$ cat config.mk
export PLATFORM = ihp-sg13g2
export DESIGN_NAME = cla_serial_adder_flat
export DESIGN_NICKNAME = d
export VERILOG_FILES = /design/src/rtl/cla_serial_adder_pkg.sv /design/src/rtl/cla_serial_adder_if.sv /design/src/rtl/cla_serial_adder_clu_2b.sv /design/src/rtl/cla_serial_adder_pgu_su.sv /design/src/rtl/cla_serial_adder.sv /design/src/flat_wrapper.sv
export SDC_FILE = /design/constraint.sdc
export NUM_CORES = 1
export LEC_CHECK = 0
export BUFFER_PORTS_ARGS = -buffer_cell sg13g2_buf_2
export CORE_MARGIN = 24
export CORE_UTILIZATION = 56
export CTS_BUF_LIST = sg13g2_buf_4 sg13g2_buf_8 sg13g2_buf_16
export CTS_CLUSTER_DIAMETER = 100
export DETAILED_ROUTE_END_ITERATION = 7
export PLACE_DENSITY = 0.94
export SLEW_MARGIN = 40
export SYNTH_ARGS = -nofsm -noshare
export SYNTH_HDL_FRONTEND = slang
export SYNTH_SLANG_ARGS = --single-unit
$ cat constraint.sdc
create_clock -name clk -period 1.8 [get_ports clk]
set_clock_uncertainty 0.1 [all_clocks]
set_input_delay 0.36 -clock clk [delete_from_list [all_inputs] [get_ports clk]]
set_output_delay 0.36 -clock clk [all_outputs]
set_load 0.02 [all_outputs]
$ cat src/rtl/cla_serial_adder_pkg.sv
// Shared types and sizing helpers for the digit-serial carry-lookahead adder.
package cla_serial_adder_pkg;

  localparam int SLICE_W = 2;

  typedef enum logic [1:0] {
    ST_IDLE = 2'd0,
    ST_RUN  = 2'd1,
    ST_DONE = 2'd2
  } state_t;

  // Slice index width: enough to count WIDTH/2 slices, never narrower than 1 bit.
  function automatic int idx_w(input int width);
    return (width / SLICE_W > 1) ? $clog2(width / SLICE_W) : 1;
  endfunction

endpackage

$ cat src/rtl/cla_serial_adder_if.sv
// Operand source / result sink handshake bundle for cla_serial_adder.
interface cla_serial_adder_if #(parameter int WIDTH = 8) ();

  logic             in_valid;
  logic             in_ready;
  logic [WIDTH-1:0] a;
  logic [WIDTH-1:0] b;
  logic             sub;
  logic             out_valid;
  logic             out_ready;
  logic [WIDTH-1:0] sum;
  logic             cout;
  logic             ovf;
  logic             busy;

  modport master (
    output in_valid, a, b, sub, out_ready,
    input  in_ready, out_valid, sum, cout, ovf, busy
  );

  modport slave (
    input  in_valid, a, b, sub, out_ready,
    output in_ready, out_valid, sum, cout, ovf, busy
  );

endinterface

$ cat src/rtl/cla_serial_adder_clu_2b.sv
// 2-bit carry lookahead: carries out of bit 0 (c0) and bit 1 (c1) from p/g and carry-in.
module clu_2b
  import cla_serial_adder_pkg::*;
(
  input  logic [SLICE_W-1:0] i_p,
  input  logic [SLICE_W-1:0] i_g,
  input  logic               i_cin,
  output logic               o_c0,
  output logic               o_c1
);

  assign o_c0 = i_g[0] | (i_p[0] & i_cin);
  assign o_c1 = i_g[1] | (i_p[1] & i_g[0]) | (i_p[1] & i_p[0] & i_cin);

endmodule

$ cat src/rtl/cla_serial_adder_pgu_su.sv
// 2-bit propagate/generate unit with sum; carries into each bit are supplied externally.
module pgu_su
  import cla_serial_adder_pkg::*;
(
  input  logic [SLICE_W-1:0] i_a,
  input  logic [SLICE_W-1:0] i_b,
  input  logic               i_cin,
  input  logic               i_c0,
  output logic [SLICE_W-1:0] o_p,
  output logic [SLICE_W-1:0] o_g,
  output logic [SLICE_W-1:0] o_sum
);

  assign o_p   = i_a ^ i_b;
  assign o_g   = i_a & i_b;
  assign o_sum = o_p ^ {i_c0, i_cin};

endmodule

$ cat src/rtl/cla_serial_adder.sv
// Digit-serial add/subtract: walks WIDTH-bit operands through one 2-bit CLA slice, LSB first.
// state | meaning
// IDLE  | waiting for operands, in_ready high
// RUN   | one 2-bit slice per cycle, selected by r_idx
// DONE  | result held until the sink takes it
module cla_serial_adder
  import cla_serial_adder_pkg::*;
#(
  parameter int WIDTH = 8
) (
  input  logic               clk,
  input  logic               rst_n,
  cla_serial_adder_if.slave  bus
);

  localparam int NSL = WIDTH / SLICE_W;
  localparam int IW  = idx_w(WIDTH);

  if ((WIDTH % 2) != 0 || WIDTH < 2) begin : g_bad_width
    $error("cla_serial_adder: WIDTH must be even and >= 2");
  end

  state_t                         r_state;
  state_t                         w_state_nxt;
  logic [NSL-1:0][SLICE_W-1:0]    r_a;
  logic [NSL-1:0][SLICE_W-1:0]    r_b;
  logic [NSL-1:0][SLICE_W-1:0]    r_sum;
  logic [NSL-1:0][SLICE_W-1:0]    w_sum_nxt;
  logic [IW-1:0]                  r_idx;
  logic                           r_carry;
  logic                           r_cout;
  logic                           r_ovf;
  logic [SLICE_W-1:0]             w_a_sl;
  logic [SLICE_W-1:0]             w_b_sl;
  logic [SLICE_W-1:0]             w_p;
  logic [SLICE_W-1:0]             w_g;
  logic [SLICE_W-1:0]             w_sout;
  logic                           w_c0;
  logic                           w_c1;
  logic                           w_last;
  logic                           w_accept;
  logic                           w_in_ready;
  logic                           w_out_valid;
  logic                           w_busy;

  // A single-slice build has nothing to select, so the indexed path is only elaborated when NSL > 1.
  if (NSL == 1) begin : g_single
    assign w_a_sl    = r_a[0];
    assign w_b_sl    = r_b[0];
    assign w_sum_nxt = w_sout;
  end else begin : g_multi
    assign w_a_sl = r_a[r_idx];
    assign w_b_sl = r_b[r_idx];
    always_comb begin
      w_sum_nxt        = r_sum;
      w_sum_nxt[r_idx] = w_sout;
    end
  end

  pgu_su u_pgu_su (
    .i_a   (w_a_sl),
    .i_b   (w_b_sl),
    .i_cin (r_carry),
    .i_c0  (w_c0),
    .o_p   (w_p),
    .o_g   (w_g),
    .o_sum (w_sout)
  );

  clu_2b u_clu_2b (
    .i_p   (w_p),
    .i_g   (w_g),
    .i_cin (r_carry),
    .o_c0  (w_c0),
    .o_c1  (w_c1)
  );

  assign w_last   = (r_idx == IW'(NSL - 1));
  assign w_accept = (r_state == ST_IDLE) && bus.in_valid;

  always_ff @(posedge clk or negedge rst_n) begin
    if (!rst_n) r_state <= ST_IDLE;
    else        r_state <= w_state_nxt;
  end

  always_comb begin
    w_state_nxt = r_state;
    case (r_state)
      ST_IDLE: if (bus.in_valid)  w_state_nxt = ST_RUN;
      ST_RUN:  if (w_last)        w_state_nxt = ST_DONE;
      ST_DONE: if (bus.out_ready) w_state_nxt = ST_IDLE;
      default:                    w_state_nxt = ST_IDLE;
    endcase
  end

  always_comb begin
    w_in_ready  = 1'b0;
    w_out_valid = 1'b0;
    w_busy      = 1'b0;
    case (r_state)
      ST_IDLE: w_in_ready = 1'b1;
      ST_RUN:  w_busy     = 1'b1;
      ST_DONE: begin
        w_out_valid = 1'b1;
        w_busy      = 1'b1;
      end
      default: w_in_ready = 1'b0;
    endcase
  end

  // Subtraction is a + ~b + 1: invert B once at accept and seed the carry with 1.
  always_ff @(posedge clk or negedge rst_n) begin
    if (!rst_n) begin
      r_a     <= '0;
      r_b     <= '0;
      r_sum   <= '0;
      r_idx   <= '0;
      r_carry <= 1'b0;
      r_cout  <= 1'b0;
      r_ovf   <= 1'b0;
    end else if (w_accept) begin
      r_a     <= bus.a;
      r_b     <= bus.b ^ {WIDTH{bus.sub}};
      r_sum   <= '0;
      r_idx   <= '0;
      r_carry <= bus.sub;
      r_cout  <= 1'b0;
      r_ovf   <= 1'b0;
    end else if (r_state == ST_RUN) begin
      r_sum   <= w_sum_nxt;
      r_carry <= w_c1;
      r_idx   <= r_idx + 1'b1;
      if (w_last) begin
        r_cout <= w_c1;
        r_ovf  <= w_c0 ^ w_c1;
      end
    end
  end

  assign bus.in_ready  = w_in_ready;
  assign bus.out_valid = w_out_valid;
  assign bus.busy      = w_busy;
  assign bus.sum       = r_sum;
  assign bus.cout      = r_cout;
  assign bus.ovf       = r_ovf;

endmodule

$ cat src/flat_wrapper.sv
// flat-port wrapper written by rule: the top's interface ports become plain ports
module cla_serial_adder_flat import cla_serial_adder_pkg::*;
#(
  parameter int WIDTH = 8
)
  (clk, rst_n, bus_in_valid, bus_a, bus_b, bus_sub, bus_out_ready, bus_in_ready, bus_out_valid, bus_sum, bus_cout, bus_ovf, bus_busy);
  cla_serial_adder_if #(.WIDTH(WIDTH)) bus_i ();
  input  logic clk;
  input  logic rst_n;
  input wire logic [$bits(bus_i.in_valid)-1:0] bus_in_valid;
  input wire logic [$bits(bus_i.a)-1:0] bus_a;
  input wire logic [$bits(bus_i.b)-1:0] bus_b;
  input wire logic [$bits(bus_i.sub)-1:0] bus_sub;
  input wire logic [$bits(bus_i.out_ready)-1:0] bus_out_ready;
  output wire logic [$bits(bus_i.in_ready)-1:0] bus_in_ready;
  output wire logic [$bits(bus_i.out_valid)-1:0] bus_out_valid;
  output wire logic [$bits(bus_i.sum)-1:0] bus_sum;
  output wire logic [$bits(bus_i.cout)-1:0] bus_cout;
  output wire logic [$bits(bus_i.ovf)-1:0] bus_ovf;
  output wire logic [$bits(bus_i.busy)-1:0] bus_busy;
  assign bus_i.in_valid = bus_in_valid;
  assign bus_i.a = bus_a;
  assign bus_i.b = bus_b;
  assign bus_i.sub = bus_sub;
  assign bus_i.out_ready = bus_out_ready;
  assign bus_in_ready = bus_i.in_ready;
  assign bus_out_valid = bus_i.out_valid;
  assign bus_sum = bus_i.sum;
  assign bus_cout = bus_i.cout;
  assign bus_ovf = bus_i.ovf;
  assign bus_busy = bus_i.busy;
  cla_serial_adder #(.WIDTH(WIDTH)) u_core (.clk(clk), .rst_n(rst_n), .bus(bus_i));
endmodule
; After elaboration in Yosys (flattened, before gate mapping)
; Cells that the tools add are included.
[totals]
out_inout_bits = 13
ff_bits = 31
in_bits = 21
[classes]
addsub = 1
order_cmp = 2
n_eq_ne = 6
n_mux = 26
reduce_logical = 8
bitwise = 12
[op_table]
columns = cell, count
row1 = $mux 2, 8
row2 = $mux 8, 2
row3 = $mux 1, 11
row4 = $bmux 2 s2, 2
row5 = $bwmux 8, 1
row6 = $xor 8x8->8, 1
row7 = $pmux 2 s3, 1
row8 = $and 1x1->1, 4
row9 = $demux 2 s2, 1
row10 = $eq 2x2->1 const B, 2
row11 = $ne 2x2->1 const B, 2
row12 = $reduce_bool 2->1, 2
row13 = $xor 2x2->2, 2
row14 = $lt 2x3->1 const B, 1
row15 = $or 1x1->1, 3
row16 = $reduce_and 3->1, 1
row17 = $add 2x1->2 const B, 1
row18 = $and 2x2->2, 1
row19 = $eq 2x1->1 const B, 1
row20 = $ge 2x1->1 const B, 1
row21 = $logic_and 1x1->1, 2
row22 = $logic_not 2->1, 1
row23 = $ne 2x1->1 const B, 1
row24 = $reduce_and 2->1, 1
row25 = 2 further kinds, 2

; Logic depth before layout (Yosys ltp)
; Gate-level depths: netlist (run 1).
[logic_depth]
word_depth = 10
depth_mapped = 6
ltp_nobuf = 5

; Modules after synthesis
; From an unflattened synthesis (run 1), not the netlist that was laid out.
[hier_totals]
hier_cells = 133
area_unflattened_um2 = 2855.9
[modules_own_cells]
columns = module, area_per_inst_um2, seq_area_each_um2, cells_each, instances
row1 = cla_serial_adder, 2754.3, 1518.7, 125, 1
row2 = pgu_su, 76.2, 0.0, 6, 1
row3 = clu_2b, 25.4, 0.0, 2, 1

; Worst setup path before layout (run 1)
; No wires, ideal clock.
[synth_timing]
path_kind = input -> register
startpoint = input port bus_in_valid
endpoint = register u_core.r_sum (netlist bit u_core.bus.sum[6])
setup_time_ns = 0.119
path_stages = 6
arrival_ns = 0.964
path_slack_ns = 0.617
cell_sequence = nor2b_1 and2_1 buf_1 nor2_1 a22oi_1 inv_1
[synth_via]
elab_chain_len = 2
word_cells_on_any_way = 3
[synth_lines]
columns = item, line_no
row1 = from (decl), flat_wrapper.sv:10  ; input wire logic [$bits(bus_i.in_valid)-1:0] bus_in_valid;
row2 = $logic_and 1x1->1 *, cla_serial_adder.sv:79  ; assign w_accept = (r_state == ST_IDLE) && bus.in_valid;
row3 = $mux 8 or $reduce_bool 2->1 (tied branches), -
row4 = to (signal assigned), cla_serial_adder.sv:130  ; r_sum <= w_sum_nxt;
row5 = to (decl), cla_serial_adder.sv:27  ; logic [NSL-1:0][SLICE_W-1:0] r_sum;
; Every way passes the cells marked *; elsewhere a longest branch is shown, timed or not.
; A chain may end at the register's enable or synchronous reset.

; Worst setup path after layout (run 1)
[layout_timing]
startpoint = register u_core.r_idx[1]
endpoint = register u_core.r_sum (netlist bit u_core.bus.sum[7])
[layout_via]
elab_chain_len = 9
word_cells_on_any_way = 17
[layout_lines]
columns = item, line_no
row1 = from (decl), cla_serial_adder.sv:29  ; logic [IW-1:0] r_idx;
row2 = from (signal assigned), cla_serial_adder.sv:132  ; r_idx <= r_idx + 1'b1;
row3 = "$bmux 2 s2, on equally long branches", "cla_serial_adder.sv:52, cla_serial_adder.sv:53"
row4 = "$mux 2, on equally long branches", "cla_serial_adder.sv:52, cla_serial_adder.sv:53"
row5 = $xor 2x2->2, cla_serial_adder_pgu_su.sv:14  ; assign o_p = i_a ^ i_b;
row6 = $and 1x1->1, cla_serial_adder_clu_2b.sv:12  ; assign o_c0 = i_g[0] | (i_p[0] & i_cin);
row7 = $or 1x1->1, cla_serial_adder_clu_2b.sv:12
row8 = $xor 2x2->2, cla_serial_adder_pgu_su.sv:16  ; assign o_sum = o_p ^ {i_c0, i_cin};
row9 = $bwmux 8 *, cla_serial_adder.sv:56  ; w_sum_nxt[r_idx] = w_sout;
row10 = $mux 8 *, cla_serial_adder.sv:129  ; end else if (r_state == ST_RUN) begin
row11 = $mux 8 *, cla_serial_adder.sv:121  ; end else if (w_accept) begin
; Every way passes the cells marked *; elsewhere a longest branch is shown, timed or not. The select of a mux whose other input is x is not followed.

==> results of run 1 <==
==> cells by family after synthesis <==
group / share of synthesized area
compound gates: 0.0824
xor+xnor: 0.0638
buf+inv: 0.0306
flops: 0.557
mux: 0.116
simple gates: 0.151
==> worst reg2reg max path, stage delays in order (launching register included) <==
cell and delay, ns:
dfrbpq_1 0.25, buf_1 0.20, mux4_1 0.21, o21ai_1 0.16, nand2_2 0.10, xnor2_1 0.17
o21ai_1 0.12
==> flip-flops by register name (all words and copies together), names as in the netlist <==
| name | flops |
|---|---|
| u_core.r_idx | 2 |
| u_core.r_carry | 1 |
| u_core.bus.sum | 8 |
| u_core.r_a | 8 |
| u_core.bus.ovf | 1 |
| u_core.bus.cout | 1 |
| u_core.r_b | 8 |
| u_core.r_state | 2 |
==> metrics by stage <==
stage	power [mW]	util	instances	instance area, um2	hold WS, ns
floorplan	2.31	-	139	2730	0.162
global placement	2.53	0.681	177	3050	0.173
detailed placement	2.59	0.681	177	3050	0.179
CTS	2.93	0.712	187	3180	0.188
global route	3.08	0.712	187	3180	0.181
finish	2.92	0.712	187	3180	0.185
==> cell usage after synthesis <==
cell type	count	area share
dfrbpq_1	31	0.56
o21ai_1	19	0.063
nand2_1	18	0.048
xnor2_1	11	0.059
nand2b_1	10	0.033
nand3_1	10	0.033
mux2_1	9	0.060
buf_1	4	0.011
inv_1	4	0.0080
mux4_1	4	0.056
nor2_1	3	0.0080
nor2b_1	3	0.010
a21oi_1	2	0.0066
a22oi_1	2	0.0080
or2_1	2	0.0066
a21o_1	1	0.0047
and2_1	1	0.0033
and3_1	1	0.0047
buf_2	1	0.0033
buf_8	1	0.0086
nand2_2	1	0.0040
xor2_1	1	0.0053
==> per-layer routing <==
metal,GRT usage,share of wire
Metal2,0.139,0.55
Metal3,0.0727,0.42
Metal4,0,0.032
Metal5,0,0
==> power by group through the flow <==
| stage | clock network [mW] | logic [mW] | registers (mW) |
|---|---|---|---|
| floorplan | 0 | 0.787 | 1.52 |
| global placement | 0 | 1.01 | 1.52 |
| detailed placement | 0 | 1.06 | 1.53 |
| CTS | 0.339 | 1.07 | 1.52 |
| global route | 0.367 | 1.17 | 1.55 |
| finish | 0.334 | 1.07 | 1.52 |
==> final timing paths <==
| check | start | to |
|---|---|---|
| setup / recovery | u_core.r_idx[1]$_DFFE_PN0P_ | u_core.bus.sum[7]$_DFFE_PN0P_ |
| hold / removal | u_core.r_b[4]$_DFFE_PN0P_ | u_core.r_b[4]$_DFFE_PN0P_ |
| setup reg to reg | u_core.r_idx[1]$_DFFE_PN0P_ | u_core.bus.sum[7]$_DFFE_PN0P_ |
| hold reg to reg | u_core.r_b[4]$_DFFE_PN0P_ | u_core.r_b[4]$_DFFE_PN0P_ |
| max in group asynchronous | rst_n | u_core.r_a[1]$_DFFE_PN0P_ |
| min in group asynchronous | rst_n | u_core.r_b[1]$_DFFE_PN0P_ |
==> cells in the final DEF (no fill, tap or decap), drive strengths merged, types with 3 or more instances in the layout <==
master | Yosys | routed
buf | 6 | 53
nor2b | 3 | 3
mux2 | 9 | 9
xnor2 | 11 | 11
nand3 | 10 | 10
nand2b | 10 | 10
mux4 | 4 | 4
nand2 | 19 | 19
nor2 | 3 | 3
inv | 4 | 5
dfrbpq | 31 | 31
o21ai | 19 | 19
==> cell type report <==
cell class	count	area, um2	area share
timing repair buffer	44	379	0.119
inverter	4	21.8	0.00684
clock buffer	9	131	0.0410
clock inverter	1	5.44	0.00171
multi-input combinational	98	1130	0.354
sequential	31	1520	0.477
==> impl_metrics.csv, run 1 <==
group,metric,value,unit
layout,drive_above_1_share,0.230,
route,dr_wl_metal3,2070,um
power_and_ir_drop,p_leak,100,nW
worst_setup_path,critPathMaxStageDelay,0.25,ns
job,cap_violations,0,
place,place_hpwl,3990,um
worst_setup_path,worstSetupPathType,"reg -> reg",
worst_setup_path,slowest_stage,"dfrbpq_1",
power_and_ir_drop,p_sw_frac,0.295,
clock_network,clkTransAtPathRegs,0.04,ns
sta,min_period,1.44,ns
layout,diodes,0,
die,initial_utilization,0.610,
route,vias,1173,
sta,hold_violations,0,
place,place.port_buffers,33,
clock_network,cts_num_sinks,31,
yosys,synth_area_per_cell,19.6,um2
sta,drv_slew,0,
die,ioPinCount,34,
yosys,yosysWarnings,1,
worst_setup_path,endpoint_kind,"flop",
die,die-height,118,um
clock_network,worstSkewPairLatency,0.21,ns
die,row_count,17,
power_and_ir_drop,ir_drop,12200,uV
sta,drv_fanout,0,
sta,worstMarginPinSlew,0.237,ns
worst_setup_path,critPathMaxFanout,8,
worst_setup_path,required,1.77,ns
route,vias_per_cell,6.27,
worst_setup_path,startpoint_type,"flop",
worst_setup_path,critical-path-top-delay-family,"compound AO/OA/AOI/OAI gates",
global_route,grt_pass1_wl,7780,um
route,drt-initial-drc-count,90,
global_route,grt-ovfl-total,0,
yosys,yosysUniqueCellTypes,22,
worst_setup_path,crit_chain,"buf_1 -> mux4_1 -> o21ai_1 -> nand2_2 -> xnor2_1 -> o21ai_1",
yosys,syn_nets,160,
power_and_ir_drop,p_per_area,918,nW/um2
global_route,grt_max_degree,9,
route,wl,4940,um
run_status,status,"finished clean",
route,antenna_left,0,
yosys,netlist_instances,139,
sta,rsz0062_at_grt,"no",
route,dr.pass1.iters,4,
sta,fin_ws,0.364,ns
sta,max_freq,0.696,GHz
worst_setup_path,crit_buf_inv,1,
route,metal4_length,157,um
die,taps,0,
die,die_w,118,um
clock_network,root_buffer,"buf_4",
worst_setup_path,r2r_setup_slack,0.36,ns
sta,max_slew_margin,0.906,
place,place_congestion,0.516,
place,dp_slack,0.386,ns
die,dieArea,13900,um2
hold_path,hold_class,"reg -> reg",
clock_network,hold_buffers,0,
clock_network,cts_tree,"done",
clock_network,post_cts.repair.setup_buffers,0,
sta,fin_crit_sh,0.798,
power_and_ir_drop,p_switching,0.861,mW
clock_network,clk_path_buf_depth,2,
worst_setup_path,path_common_cell,"o21ai_1",
power_and_ir_drop,seqPwrFrac,0.519,
worst_setup_path,cp.arrival,1.41,ns
global_route,grt_antenna_before_repair,0,
layout,area_delta_synth_final,16.6,%
layout,fillCellCount,209,
sta,finalSetupViolations,0,
hold_path,worstHoldPathCells,2,
route,wl_per_cell,26.4,um
worst_setup_path,reg2reg_depth,6,
power_and_ir_drop,internal_power,2.06,mW
sta,finalSetupTns,0,ns
clock_network,cts_made_buffers,9,
yosys,ys_seq_area_frac,0.557,
power_and_ir_drop,comb_power_share,0.367,
worst_setup_path,cp.depth,6,
layout,nets,209,
global_route,grt_usage,0.0509,
clock_network,htree_levels,3,
route,route.detailed.drc,0,
global_route,grt_pass1_vias,1208,
clock_network,cts_resized,0,
die,coreArea,4470,um2
yosys,synth-seq-cells,31,
power_and_ir_drop,clkPwrFrac,0.114,
yosys,synth.cell_area,2730,um2
route,wl_metal2,2710,um
(Power assumes the default switching activity.)
==> run 2: changes to the inputs <==
Settings changed: CORE_UTILIZATION 56 to 49, PLACE_DENSITY 0.94 to 0.88.
Clock period 1.8 ns to 1.15 ns, I/O delays scaled along.
==> run 2 against run 1 <==
Against the previous run: worst hold slack lost 0.094 ns; flip-flop and latch count did not move; setup slack worse by 0.44 ns; non-clock buffer count is 16 higher; power increased by 65%; core utilization fell by 8.8 points; critical endpoint is now u_core.bus.sum[1]$_DFFE_PN0P_; wire length is 3.2% higher; sequential share of layout area shrank 2.0 points; global-route usage shrank 0.28 points; the run now ends with setup timing unresolved; combinational power grew 82%; first-iteration DRC count down 49%; cell area rose by 4.7%.
==> impl_metrics.csv, run 2 (same netlist as run 1, synthesis figures left out) <==
group,metric,value,unit
worst_setup_path,regToRegStartpoint,"u_core.r_idx[0]$_DFFE_PN0P_",
layout,area_delta_synth_final,22.1,%
hold_path,hold_class,"in -> reg",
sta,fin_ws,-0.0738,ns
job,cap_violations,0,
worst_setup_path,worstSetupPathType,"reg -> reg",
hold_path,worstHoldPathCells,2,
route,vias,1174,
power_and_ir_drop,clkPwrFrac,0.109,
layout,final_cells,203,
place,place_hpwl,4090,um
sta,min_period,1.22,ns
worst_setup_path,crit_chain,"mux4_1 -> o21ai_1 -> nand2_2 -> xnor2_1 -> o21ai_1",
layout,diodes,0,
power_and_ir_drop,p_leak,146,nW
route,dr_wl_metal3,2000,um
worst_setup_path,slowest_stage,"mux4_1",
route,route.detailed.drc,0,
sta,finalSetupTns,-0.513,ns
route,wl,5090,um
sta,max_freq,0.817,GHz
worst_setup_path,reg2reg_depth,5,
worst_setup_path,endpoint_kind,"flop",
die,row_count,19,
route,wl_per_cell,25.1,um
sta,finalSetupViolations,11,
worst_setup_path,startpoint_type,"flop",
place,dp_cells,191,
run_status,status,"complete, but fails checks",
worst_setup_path,crit_buf_inv,0,
global_route,grt-ovfl-total,0,
sta,rsz0062_at_grt,"yes",
route,antenna_left,0,
die,dieArea,15000,um2
worst_setup_path,critPathMaxStageDelay,0.26,ns
layout,most-common-layout-cells,"buf_2, dfrbpq_1, buf_1, o21ai_1, nand2_1",
sta,fin_crit_sh,1.06,
worst_setup_path,cp.arrival,1.20,ns
die,coreArea,5340,um2
hold_path,worstHoldStart,"bus_out_ready",
clock_network,cts_tree,"done",
die,ioPinCount,34,
route,drt-initial-drc-count,46,
power_and_ir_drop,seqPwrFrac,0.488,
sta,drv_slew,0,
worst_setup_path,critPathMaxFanout,4,
die,die-height,123,um
route,dr.pass1.iters,4,
hold_path,holdPathEnd,"u_core.r_state[1]$_DFFE_PN0P_",
global_route,grt_max_degree,9,
sta,drv_fanout,0,
layout,nets,225,
route,vias_per_cell,5.78,
layout,drive_above_1_share,0.251,
clock_network,cts_num_sinks,31,
global_route,grt_pass1_wl,8030,um
global_route,grt_usage,0.0482,
sta,max_slew_margin,0.913,
place,place.port_buffers,33,
power_and_ir_drop,comb_power_share,0.403,
die,taps,0,
clock_network,clkTransAtPathRegs,0.04,ns
global_route,grt_pass1_vias,1233,
worst_setup_path,path_common_cell,"o21ai_1",
worst_setup_path,reg2reg_to,"u_core.bus.sum[1]$_DFFE_PN0P_",
route,wl_metal2,2920,um
power_and_ir_drop,p_switching,1.42,mW
clock_network,hold_buffers,0,
sta,hold_violations,0,
clock_network,cts_made_buffers,9,
power_and_ir_drop,ir_drop,9420,uV
global_route,grt_antenna_before_repair,0,
sta,worstMarginPinSlew,0.219,ns
place,place_congestion,0.479,
clock_network,htree_levels,3,
die,initial_utilization,0.511,
power_and_ir_drop,p_sw_frac,0.295,
run_status,failed_checks,"setup timing",
clock_network,root_buffer,"buf_4",
worst_setup_path,required,1.13,ns
power_and_ir_drop,internal_power,3.41,mW
route,metal4_length,166,um
power_and_ir_drop,p_per_area,1450,nW/um2
worst_setup_path,r2r_setup_slack,-0.07,ns
clock_network,worstSkewPairLatency,0.21,ns
worst_setup_path,critical-path-top-delay-family,"compound AO/OA/AOI/OAI gates",
clock_network,clk_path_buf_depth,2,
layout,final_common_cell,"buf_2",
die,die_w,123,um
-- run 2: power groups by stage --
stage	combinational (mW)	sequential, mW	clock (mW)
after floorplan	1.23	2.38	0
final	1.95	2.36	0.526
after detailed placement	1.83	2.37	0
after global routing	2.14	2.41	0.582
after global placement	1.75	2.36	0
after CTS	1.89	2.36	0.536
-- run 2: metal layers --
layer | GRT usage | share of wire | vias up
Metal5 | 0 | 0 | -
Metal4 | 0 | 0.033 | 0
Metal3 | 0.0682 | 0.39 | 36
Metal2 | 0.132 | 0.57 | 507
Metal1 | - | - | 631
-- run 2: cell type report --
cell class,count,area [um2]
multi-input cells,98,1140
flip-flops and latches,31,1520
clock buffers,9,131
inverters,4,21.8
clock inverters,1,5.44
repair buffers,60,515
fillers,284,2010
-- run 2: worst max path at each step --
stage / startpoint / end / slack, ns / cells past startpoint
5_1_grt: u_core.r_idx[0]$_DFFE_PN0P_ / u_core.bus.sum[3]$_DFFE_PN0P_ / -0.16 / 5
3_5_place_dp: u_core.r_idx[0]$_DFFE_PN0P_ / u_core.bus.sum[1]$_DFFE_PN0P_ / -0.11 / 5
3_3_place_gp: u_core.r_idx[0]$_DFFE_PN0P_ / u_core.bus.sum[0]$_DFFE_PN0P_ / -0.02 / 7
2_1_floorplan: u_core.r_idx[0]$_DFFE_PN0P_ / u_core.bus.sum[7]$_DFFE_PN0P_ / 0.0003 / 5
4_1_cts: u_core.r_idx[0]$_DFFE_PN0P_ / u_core.bus.sum[3]$_DFFE_PN0P_ / -0.06 / 5
6_report: u_core.r_idx[0]$_DFFE_PN0P_ / u_core.bus.sum[1]$_DFFE_PN0P_ / -0.07 / 5
-- run 2: metrics by stage --
| stage | utilization | setup slack, ns | power, mW | cell area (um2) | hold slack [ns] |
|---|---|---|---|---|---|
| 3_5_place_dp | 0.592 | -0.113 | 4.20 | 3160 | 0.186 |
| 5_1_grt | 0.624 | -0.159 | 5.13 | 3330 | 0.0811 |
| 4_1_cts | 0.622 | -0.0563 | 4.79 | 3320 | 0.0859 |
| 6_report | 0.624 | -0.0738 | 4.83 | 3330 | 0.0915 |
| 2_1_floorplan | - | 0.000317 | 3.61 | 2730 | 0.162 |
| 3_3_place_gp | 0.592 | -0.0243 | 4.11 | 3160 | 0.175 |
-- run 2: timing repair --
action | 4_1_cts | 5_1_grt
pin swaps | 7 | 6
gates resized for setup | 5 | 1
endpoints found under the setup margin | 11 | 12
setup buffers | 1 | 1
==> run 3: changes to the inputs <==
Settings changed: PLACE_DENSITY 0.88 to not set, PLACE_DENSITY_LB_ADDON set to 0.05.
==> run 3 against run 2 <==
Against the previous run: the run still ends with setup timing unresolved; combinational power is 5% higher; maximum frequency shrank 2.9%; clock-buffer cell count unchanged; cell count did not move; via count is 1.7% lower; sequential share of layout area fell by 0.46 points; clock power about the same; flip-flop and latch count is the same; critical endpoint unchanged; largest cell class unchanged.
==> impl_metrics.csv, run 3 (same netlist as run 1, synthesis figures left out) <==
group,metric,value,unit
route,drt-initial-drc-count,89,
sta,max_freq,0.793,GHz
worst_setup_path,startpoint_type,"flop",
global_route,grt_antenna_before_repair,0,
die,initial_utilization,0.511,
route,vias_per_cell,5.68,
layout,fin_area,3370,um2
route,dr.pass1.iters,4,
global_route,grt_usage,0.0473,
worst_setup_path,critPathMaxFanout,4,
route,route.detailed.drc,0,
worst_setup_path,path_common_cell,"o21ai_1",
clock_network,cts_num_sinks,31,
layout,diodes,0,
clock_network,htree_levels,3,
global_route,grtUsagemetal2,0.118,
route,vias,1154,
sta,drv_fanout,0,
sta,worstMarginPinSlew,0.226,ns
place,place_congestion,0.484,
route,antenna_left,0,
sta,min_period,1.26,ns
run_status,failed_checks,"setup timing",
clock_network,hold_buffers,0,
clock_network,cts_made_buffers,9,
global_route,grt-ovfl-total,0,
die,coreArea,5340,um2
layout,final_cells,203,
hold_path,worstHoldPathCells,2,
sta,hold_violations,0,
clock_network,clkTransAtPathRegs,0.04,ns
sta,finalSetupViolations,11,
global_route,busiest_layer,"Metal2",
clock_network,worstSkewPairLatency,0.21,ns
power_and_ir_drop,p_switching,1.46,mW
global_route,use_metal3,0.0759,
run_status,status,"complete, but fails checks",
die,ioPinCount,34,
worst_setup_path,required,1.13,ns
die,taps,0,
die,die-height,123,um
hold_path,hold_class,"in -> reg",
place,placed_cell_area,3160,um2
layout,fin_util,0.631,
layout,final_common_cell,"buf_2",
place,dp_cells,190,
sta,fin_ws,-0.111,ns
sta,drv_slew,0,
power_and_ir_drop,internal_power,3.46,mW
sta,rsz0062_at_grt,"yes",
power_and_ir_drop,total_power,4.92,mW
route,wl,5060,um
power_and_ir_drop,comb_power_share,0.414,
worst_setup_path,cp.depth,5,
worst_setup_path,endpoint_kind,"flop",
worst_setup_path,crit_buf_inv,0,
power_and_ir_drop,clkPwrFrac,0.107,
global_route,globalRoutemetal4Util,0,
layout,drive_above_1_share,0.300,
place,dp_slack,-0.120,ns
clock_network,clk_path_buf_depth,2,
worst_setup_path,critPathMaxStageDelay,0.25,ns
worst_setup_path,reg2reg_depth,5,
global_route,grt_pass1_vias,1171,
job,cap_violations,0,
die,die_w,123,um
global_route,grt_pass1_wl,7750,um
route,wl_per_cell,24.9,um
place,place_hpwl,3970,um
power_and_ir_drop,p_leak,143,nW
power_and_ir_drop,p_per_area,1460,nW/um2
sta,fin_crit_sh,1.10,
worst_setup_path,cp.arrival,1.24,ns
power_and_ir_drop,seqPwrFrac,0.479,
worst_setup_path,critical-path-top-delay-family,"compound AO/OA/AOI/OAI gates",
clock_network,root_buffer,"buf_4",
power_and_ir_drop,ir_drop,10400,uV
global_route,grt_max_degree,9,
layout,area_delta_synth_final,23.5,%
place,place.port_buffers,33,
worst_setup_path,crit_chain,"mux4_1 -> o21ai_1 -> nand2_2 -> xnor2_1 -> o21ai_1",
layout,nets,225,
layout,most-common-layout-cells,"buf_2, dfrbpq_1, o21ai_1, buf_1, nand2_1",
power_and_ir_drop,p_sw_frac,0.297,
clock_network,cts_tree,"done",
worst_setup_path,worstSetupPathType,"reg -> reg",
sta,max_slew_margin,0.910,
die,row_count,19,
die,dieArea,15000,um2
worst_setup_path,slowest_stage,"mux4_1",
## run 3: changes by cell type in the layout (fill, tap and decap cells not counted)
cell	previous run	this run
a21oi_1	1	0
a21oi_2	1	2
buf_1	24	17
buf_2	35	41
buf_8	1	2
dfrbpq_1	28	27
dfrbpq_2	3	4
nand2_1	17	16
nand2_2	2	3
## run 3: power groups by stage
stage / clock [mW] / sequential (mW) / combinational (mW)
finish: 0.525 / 2.36 / 2.04
global route: 0.574 / 2.40 / 2.23
CTS: 0.537 / 2.37 / 1.95
detailed placement: 0 / 2.37 / 1.84
global placement: 0 / 2.36 / 1.79
floorplan: 0 / 2.38 / 1.23
## run 3: timing repair
action                                  4_1_cts  5_1_grt
gates resized for setup                       8        5
pin swaps                                     8        7
hold endpoints to repair                      0        0
cloned                                        0        0
setup buffers                                 2        1
endpoints found under the setup margin       12       12
## run 3: worst paths after layout
| path | end | from | slack (ns) |
|---|---|---|---|
| setup reg to reg | u_core.bus.sum[1]$_DFFE_PN0P_ | u_core.r_idx[1]$_DFFE_PN0P_ | -0.11 |
| hold reg to reg | u_core.bus.sum[7]$_DFFE_PN0P_ | u_core.bus.sum[7]$_DFFE_PN0P_ | 0.18 |
| min in group asynchronous | u_core.r_b[1]$_DFFE_PN0P_ | rst_n | 0.14 |
| setup / recovery | u_core.bus.sum[1]$_DFFE_PN0P_ | u_core.r_idx[1]$_DFFE_PN0P_ | -0.11 |
| max in group asynchronous | u_core.r_a[6]$_DFFE_PN0P_ | rst_n | 0.52 |
| hold / removal | u_core.r_state[1]$_DFFE_PN0P_ | bus_out_ready | 0.06 |
## run 3: worst register-to-register path, delay by kind of cell, from the launching register on
family,cells,stage delay [ns]
AND/OR/NAND/NOR,1,0.10
XOR/XNOR,1,0.18
multiplexers,1,0.25
AO/OA/AOI/OAI,2,0.30
flip-flops,1,0.20
## run 3: through the flow
stage	setup TNS (ns)	hold WS [ns]
after floorplan	0	0.162
after CTS	-0.287	0.0591
after global routing	-1.25	0.0691
final	-0.763	0.0634
after detailed placement	-0.943	0.177
after global placement	-0.683	0.173
## run 3: layout make-up
cell class              instances  area [um2]
clock buffers                   9         131
inverters                       4        21.8
multi-input cells              98        1140
fillers                       280        1970
repair buffers                 60         543
clock inverters                 1        5.44
flip-flops and latches         31        1530
## run 3: per-layer routing
metal | routed length (um) | up-vias | part of all wire
Metal2 | 2760 | 511 | 0.55
Metal4 | 78 | 0 | 0.015
Metal3 | 2220 | 10 | 0.44
Metal5 | 0 | - | 0
Metal1 | - | 633 | -
